**config.mk**
```make
export PLATFORM = ihp-sg13g2
export DESIGN_NAME = aes_key_expander
export DESIGN_NICKNAME = d
export VERILOG_FILES = /design/src/rtl/aes_key_expander.sv
export SDC_FILE = /design/constraint.sdc
export NUM_CORES = 2
export LEC_CHECK = 0
export BUFFER_PORTS_ARGS = -buffer_cell sg13g2_buf_4
export CAP_MARGIN = 20
export CORE_MARGIN = 20
export CORE_UTILIZATION = 44
export DETAILED_ROUTE_END_ITERATION = 6
export PLACE_DENSITY_LB_ADDON = 0.12
export SETUP_SLACK_MARGIN = 0.2
export SKIP_LAST_GASP = 1
export SYNTH_ARGS = -nofsm -noshare
export SYNTH_HDL_FRONTEND = slang
export SYNTH_SLANG_ARGS = --single-unit
```
**constraint.sdc**
```tcl
create_clock -name CLK -period 25.6 [get_ports CLK]
set_input_delay 3.84 -clock CLK [delete_from_list [all_inputs] [get_ports CLK]]
set_output_delay 3.84 -clock CLK [all_outputs]
set_load 0.02 [all_outputs]
```
**src/rtl/aes_key_expander.sv**
```systemverilog
// rtl/aes_key_expander.sv - AES-128/192/256 key expander, one 128-bit round key per enabled cycle
// Optional macro KEY_GEN_ROUND_CACHE_EN adds an (Nr+1)-entry round-key cache with a read port.
module aes_key_expander #(
   parameter int KEY_LENGTH = 128,
   parameter int ROUND_W    = 4
) (
   input  logic                  CLK,
   input  logic                  RST,
   input  logic [KEY_LENGTH-1:0] M_KEY,
   input  logic                  Load,
   input  logic                  En,
`ifdef KEY_GEN_ROUND_CACHE_EN
   input  logic [ROUND_W-1:0]    Rd_Addr,
   output logic [127:0]          Rd_Key,
   output logic                  Rd_Ok,
`endif
   output logic [127:0]          subKey_curr,
   output logic [ROUND_W-1:0]    Round,
   output logic                  Valid,
   output logic                  Last
);
   localparam int NK = KEY_LENGTH / 32;
   localparam int NR = NK + 6;

   generate
      if (KEY_LENGTH != 128 && KEY_LENGTH != 192 && KEY_LENGTH != 256) begin : g_bad_key_length
         $error("aes_key_expander: KEY_LENGTH must be 128, 192 or 256");
      end
      if (ROUND_W < 4) begin : g_bad_round_w
         $error("aes_key_expander: ROUND_W too narrow for round 14");
      end
   endgenerate

   function automatic logic [7:0] xtime(input logic [7:0] b);
      return {b[6:0], 1'b0} ^ (b[7] ? 8'h1B : 8'h00);
   endfunction

   function automatic logic [7:0] gf_mul(input logic [7:0] a, input logic [7:0] b);
      logic [7:0] p;
      logic [7:0] x;
      p = 8'h00;
      x = a;
      for (int k = 0; k < 8; k++) begin
         if (b[k]) p = p ^ x;
         x = xtime(x);
      end
      return p;
   endfunction

   // S-box as x^254 (multiplicative inverse, 0 -> 0) followed by the affine map
   function automatic logic [7:0] sbox(input logic [7:0] b);
      logic [7:0] sq;
      logic [7:0] inv;
      sq  = b;
      inv = 8'h01;
      for (int k = 1; k < 8; k++) begin
         sq  = gf_mul(sq, sq);
         inv = gf_mul(inv, sq);
      end
      return inv ^ {inv[6:0], inv[7]} ^ {inv[5:0], inv[7:6]} ^ {inv[4:0], inv[7:5]}
                 ^ {inv[3:0], inv[7:4]} ^ 8'h63;
   endfunction

   function automatic logic [31:0] sub_word(input logic [31:0] w);
      return {sbox(w[31:24]), sbox(w[23:16]), sbox(w[15:8]), sbox(w[7:0])};
   endfunction

   typedef enum logic [1:0] {S_IDLE, S_EXPAND, S_DONE} state_t;

   state_t                r_state;
   logic [KEY_LENGTH-1:0] r_win;
   logic [127:0]          r_key;
   logic [ROUND_W-1:0]    r_round;
   logic                  r_valid;
   logic                  r_last;
   logic [2:0]            r_phase;
   logic [7:0]            r_rcon;

   logic [31:0]           w_win [0:NK-1];
   logic [31:0]           w_new [0:3];
   logic [31:0]           w_chain;
   logic [31:0]           w_sub_in;
   logic [31:0]           w_sub_out;
   logic [31:0]           w_temp;
   logic [1:0]            w_sub_j;
   logic                  w_sub_hit;
   logic                  w_rcon_use;
   logic                  w_adv;
   logic [KEY_LENGTH-1:0] w_win_next;
   logic [2:0]            w_phase_next;

   // Window holds w[4r .. 4r+Nk-1]; each advance appends four words and drops the oldest four.
   always_comb begin
      w_sub_hit  = 1'b0;
      w_rcon_use = 1'b0;
      w_sub_j    = 2'd0;
      for (int j = 0; j < NK; j++) w_win[j] = r_win[KEY_LENGTH-1-32*j -: 32];
      for (int j = 0; j < 4; j++) begin
         if ((int'(r_phase) + j) % NK == 0) begin
            w_sub_hit  = 1'b1;
            w_rcon_use = 1'b1;
            w_sub_j    = 2'(j);
         end else if (NK == 8 && (int'(r_phase) + j) % NK == 4) begin
            w_sub_hit = 1'b1;
            w_sub_j   = 2'(j);
         end
      end
      // Words before the SubWord position are plain XOR chains, so the S-box input has no loop
      w_chain  = w_win[NK-1];
      w_sub_in = w_win[NK-1];
      for (int j = 0; j < 4; j++) begin
         if (w_sub_j == 2'(j)) w_sub_in = w_chain;
         w_chain = w_win[j] ^ w_chain;
      end
      w_sub_out = sub_word(w_sub_in);
      w_temp    = w_rcon_use ? ({w_sub_out[23:0], w_sub_out[31:24]} ^ {r_rcon, 24'h000000})
                             : w_sub_out;
      w_chain = w_win[NK-1];
      for (int j = 0; j < 4; j++) begin
         w_new[j] = w_win[j] ^ ((w_sub_hit && w_sub_j == 2'(j)) ? w_temp : w_chain);
         w_chain  = w_new[j];
      end
      w_win_next   = (r_win << 128) | KEY_LENGTH'({w_new[0], w_new[1], w_new[2], w_new[3]});
      w_phase_next = 3'((int'(r_phase) + 4) % NK);
   end

   assign w_adv = !Load && (r_state == S_EXPAND) && En && (r_round < ROUND_W'(NR));

   always_ff @(posedge CLK or negedge RST) begin
      if (!RST) begin
         r_state <= S_IDLE;
         r_win   <= '0;
         r_key   <= '0;
         r_round <= '0;
         r_valid <= 1'b0;
         r_last  <= 1'b0;
         r_phase <= 3'd0;
         r_rcon  <= 8'h00;
      end else if (Load) begin
         r_state <= S_EXPAND;
         r_win   <= M_KEY;
         r_key   <= M_KEY[KEY_LENGTH-1 -: 128];
         r_round <= '0;
         r_valid <= 1'b1;
         r_last  <= 1'b0;
         r_phase <= 3'd0;
         r_rcon  <= 8'h01;
      end else if (w_adv) begin
         r_win   <= w_win_next;
         r_key   <= w_win_next[KEY_LENGTH-1 -: 128];
         r_round <= r_round + ROUND_W'(1);
         r_phase <= w_phase_next;
         if (w_rcon_use) r_rcon <= xtime(r_rcon);
         if (r_round == ROUND_W'(NR - 1)) begin
            r_last  <= 1'b1;
            r_state <= S_DONE;
         end
      end
   end

   assign subKey_curr = r_key;
   assign Round       = r_round;
   assign Valid       = r_valid;
   assign Last        = r_last;

`ifdef KEY_GEN_ROUND_CACHE_EN
   logic [127:0] r_cache [0:NR];
   logic [NR:0]  r_written;
   logic [127:0] r_rd_key;
   logic         r_rd_ok;

   always_ff @(posedge CLK) begin
      if (Load) r_cache[0] <= M_KEY[KEY_LENGTH-1 -: 128];
      else if (w_adv) r_cache[r_round + ROUND_W'(1)] <= w_win_next[KEY_LENGTH-1 -: 128];
   end

   always_ff @(posedge CLK or negedge RST) begin
      if (!RST) begin
         r_written <= '0;
         r_rd_key  <= '0;
         r_rd_ok   <= 1'b0;
      end else begin
         if (Load) r_written <= (NR+1)'(1);
         else if (w_adv) r_written[r_round + ROUND_W'(1)] <= 1'b1;
         if (Rd_Addr <= ROUND_W'(NR)) begin
            r_rd_key <= r_cache[Rd_Addr];
            r_rd_ok  <= r_written[Rd_Addr];
         end else begin
            r_rd_key <= '0;
            r_rd_ok  <= 1'b0;
         end
      end
   end

   assign Rd_Key = r_rd_key;
   assign Rd_Ok  = r_rd_ok;
`endif

endmodule

```
### Word level (Yosys, flattened, before mapping)

Index checks and enable logic that the tools add are counted.

| cells by class | value |
|---|---|
| $add $sub $neg | 5 |
| magnitude comparators | 1 |
| eq/ne operators | 5 |
| muxes and demuxes | 843 |
| bitwise logic cells | 788 |
| reductions and logical operators | 21 |

Operator list:

| kind | count |
|---|---|
| 8-bit 2-to-1 mux | 423 |
| 8-bit bitwise XOR | 380 |
| 8-bit by 5-bit bitwise XOR with 8-bit output | 365 |
| 5-bit 2-to-1 mux | 369 |
| 128-bit 2-to-1 mux | 2 |
| 32-bit 2-to-1 mux | 8 |
| 32-bit bitwise XOR | 8 |
| 32-bit logical NOT | 4 |
| 7-bit 2-to-1 mux | 4 |
| 1-bit inverter (first input constant) | 28 |
| 4-bit 2-to-1 mux | 6 |
| 6-bit 2-to-1 mux | 4 |
| 2-bit 2-to-1 mux | 11 |
| 4-bit inverter | 4 |
| 1-bit 2-to-1 mux | 12 |
| 3-bit 2-to-1 mux | 4 |
| 1-bit logical AND | 7 |
| 2-bit nonzero test | 3 |
| 2-bit OR reduction | 3 |
| 2-bit by 1-bit adder with 2-bit output (second input constant) | 2 |
| 2-bit adder (second input constant) | 2 |
| 4-bit by 1-bit adder with 4-bit output (second input constant) | 1 |
| 2-bit by 1-bit equality test with 1-bit output (second input constant) | 2 |
| 2-bit equality test (second input constant) | 2 |
| 6 further kinds | 9 |

| storage, ports and cells | value |
|---|---|
| flip-flop bits (word level) | 146 |
| input port bits | 132 |
| output and inout bits | 134 |
| logic and storage cells | 1670 |

### Logic depth before layout (Yosys ltp)

| logic depth | value |
|---|---|
| depth in word-level cells | 155 |
| gate-level depth with buffers | 78 |
| mapped depth without buffers | 55 |

### Worst setup path after synthesis

Ideal clock, no wire load.

| timing path | value |
|---|---|
| path type | register -> register |
| start | register, netlist name subKey_curr[4] |
| end | register r_key[45] (netlist: subKey_curr[45]) |
| library setup time | 119 ps |
| data arrival time | 8533 ps |
| required time | 25481 ps |
| slack | 16948 ps |
| stages on the path, launching flop included | 75 |
| path buffers | 20 |
| clock period less this slack | 8652 ps |
| path through | dfrbpq_1 buf_8 xnor2_1 buf_4 xnor2_1 a221oi_1 buf_2 buf_8 xnor2_1 buf_4 xnor2_1 buf_8 nand2_1 mux2_1 or3_1 buf_4 a21o_1 mux2_1 (+39 left out) xnor2_1 xnor2_1 xnor2_1 buf_4 xnor2_1 xnor2_1 buf_4 xor2_1 nor2_2 xnor2_1 xnor2_1 xnor2_1 xor2_1 xnor2_1 xnor2_1 xnor2_1 a21oi_1 a21o_1 |

RTL lines:

| what | RTL line | RTL |
|---|---|---|
| to (signal assigned) | 142 | `r_key <= M_KEY[KEY_LENGTH-1 -: 128];` |
| to (signal assigned) | 150 | `r_key <= w_win_next[KEY_LENGTH-1 -: 128];` |
| to (decl) | 72 | `logic [127:0] r_key;` |

==> results.ini <==
[status]
run_status=finished, violations left
violations=fanout limit

[sta]
final.setup_skew_ns=0.0141
setup-violations-final=0
fin_tns_setup_ns=0
max_freq_ghz=0.0706
timing.slew.headroom_pct=58.3
worst_pin_slew_ns=1.04
timing.hold.ws_ns=0.305
finalHoldViolations=0
slew_violations=0
max_fanout_violation_count=2
fin_crit_ns=14.16
grt_setup_unrepaired=false
final_period_utilization_pct=55.3

[synth]
netlist_top_cells_count=xnor2_1 (2336), nor2_1 (1098), nand2_1 (1024)
postSynthRegisterBits=143
synthFlopType=dfrbpq_1
synth_warnings=1
share_of_the_synthesized_area_in_the_top_cell_type_pct=30.7
postSynthNetCount=9775
yosysMostFrequentCell=xnor2_1
post_synthesis_sequential_area_ratio_pct=6.34
netlist_top_cells_area=xnor2_1 (31%), nor2_1 (7.2%), xor2_1 (7.2%), nand2_1 (6.7%), dfrbpq_1 (6.3%)
synthesis.area_mm2=0.111
top_cell_type_by_total_area_after_synthesis=xnor2_1
post_synth.cell_area_avg_um2=11.5
synth.lib_cells_used.distinct=39
synthCells=9643

[critical_path]
r2r.worst_path.cells=55
worstSetupStartpointType=flip-flop
timing.critical_path.mode_cell=xnor2_1
worstSetupPathType=reg -> reg
crit_path_end_kind=flip-flop
crit_fanout=8
crit_path_max_incr_delay_ns=0.58
crit_slowest_cell=xnor2_1
worst_ep_required_time_ns=25.82
critPathArrivalTime_ns=14.37

[cts]
tritoncts=done
htree_levels=5
post_cts.repair.setup_buffers=0
cts.repair.resized=0
worst_skew_pair.late_latency_ns=0.34
cts_root_buffer=buf_16
cts_buffers=49
cts-root-to-sink-buffers=3
postCtsHoldBufs=0
clock_sink_count=143
clk_pin_slew_ns=0.02

[grt]
aggregate_global_routing_overflow=0
global_route_wire_length_before_repair_mm=462
grt_antenna_before_repair=2
gr-usage-all-layers_pct=13.3
grt_max_degree=17
first_global_vias=61600

[die]
die_w_um=541
ioPinCount=266
initial_utilization_pct=44.6
num_rows=131
dieArea_mm2=0.293
floorplan.die.height_um=541
floorplan.core_area_mm2=0.248
tap_cells=0

[route]
detailed_route_wl_mm=314
drt.antenna.violating_nets=0
routed-wl-metal3_mm=148
drtIter0Drc=4135
vias_per_cell=6.66
drt_pre_antenna_iters=5
metal4_length_mm=16.4
num_vias=63100
post-route-drc-count=0
routedWlPerCell_um=33.2
detail_route.wirelength.metal2_mm=148

[finish]
multi_input_area_mm2=0.0896
seq_area_mm2=0.00701
finish.net_count=9580
fin_cells=9464
share_of_cells_above_drive_strength_1_pct=3.89
nFillCells=16100
flow.area_growth_from_synthesis_pct=-1.22

[place]
gp_congestion=0.573
placed_cells_incl_taps=9397
port_buffers=265
detailed_place_hpwl_mm=260

[hold_path]
holdPathStages=1
worst_hold_path_type=reg -> reg

[run]
drv_cap=0

sequential cells by signal (all words and copies together) (netlist names):
signal,flops
r_state,2
Valid,1
subKey_curr,128
r_rcon,8
Round,4
layout by cell type (no fill, tap or decap), types with 4 or more instances in the layout:
master,count
a22oi_1,206
nor4_2,4
nand2_1,1024
xnor2_1,2336
nor2_1,1098
o21ai_1,673
buf_16,49
a21oi_2,7
dfrbpq_1,143
nand4_1,87
nor3_1,203
or2_1,38
mux2_1,192
and3_2,6
or4_1,15
nor3_2,6
and3_1,54
and2_1,97
nor2_2,11
nand2b_1,114
and4_1,34
a221oi_1,103
inv_1,142
buf_1,786
inv_2,13
a21oi_1,513
nand3_1,290
nor4_1,53
nand3b_1,53
nand2_2,5
a21o_1,140
buf_4,265
xor2_1,549
nor2b_1,90
or3_1,58
final timing paths:
check	from	slack [ns]	to
max in group asynchronous	RST	20.55	subKey_curr[99]
worst min-delay path	Valid	0.31	Valid
worst max-delay path	subKey_curr[7]	11.44	subKey_curr[45]
worst min register to register	Valid	0.31	Valid
worst max register to register	subKey_curr[7]	11.44	subKey_curr[45]
min in group asynchronous	RST	3.72	subKey_curr[83]
cells by family after synthesis:
kind of cell / count (synthesis) / synth area share (%)
buf+inv: 1437 / 12.7
simple gates: 3342 / 25.1
compound gates: 1642 / 14.8
xor+xnor: 2885 / 37.9
mux: 194 / 3.22
flops: 143 / 6.34
metrics by stage:
| stage | instance area [µm²] | utilization [%] | worst slack, ns |
|---|---|---|---|
| 4_1_cts | 109000 | 44.0 | 11.67 |
| 5_1_grt | 109000 | 44.1 | 10.27 |
| 6_report | 109000 | 44.1 | 11.44 |
| 2_1_floorplan | 111000 | - | 16.95 |
| 3_5_place_dp | 107000 | 43.1 | 11.73 |
| 3_3_place_gp | 107000 | 43.1 | 11.78 |
worst max-delay path: cells and delay by family, from the launching register on:
| family | cells | cell delay [ns] |
|---|---|---|
| xor+xnor | 36 | 10.48 |
| simple gates | 5 | 0.61 |
| flops | 1 | 0.28 |
| buf+inv | 7 | 1.68 |
| compound gates | 7 | 0.97 |
per-layer routing:
metal,share of wire [%],vias to the layer above,track usage [%]
Metal4,5.2,69,0.305
Metal1,-,30800,-
Metal5,0.45,-,0.0721
Metal2,47,30000,30.6
Metal3,47,2254,23.0
cell type report:
cell class / instances / area share (%)
timing repair buffer: 1051 / 8.75
multi-input combinational: 8063 / 82.0
antenna: 3 / 0.0150
clock inverter: 15 / 0.0748
inverter: 140 / 0.719
sequential: 143 / 6.41
clock buffer: 49 / 2.04
Power is left out: the tool's default activity adds up to more than one toggle a clock period on the data nets, which glitch-free logic cannot reach.
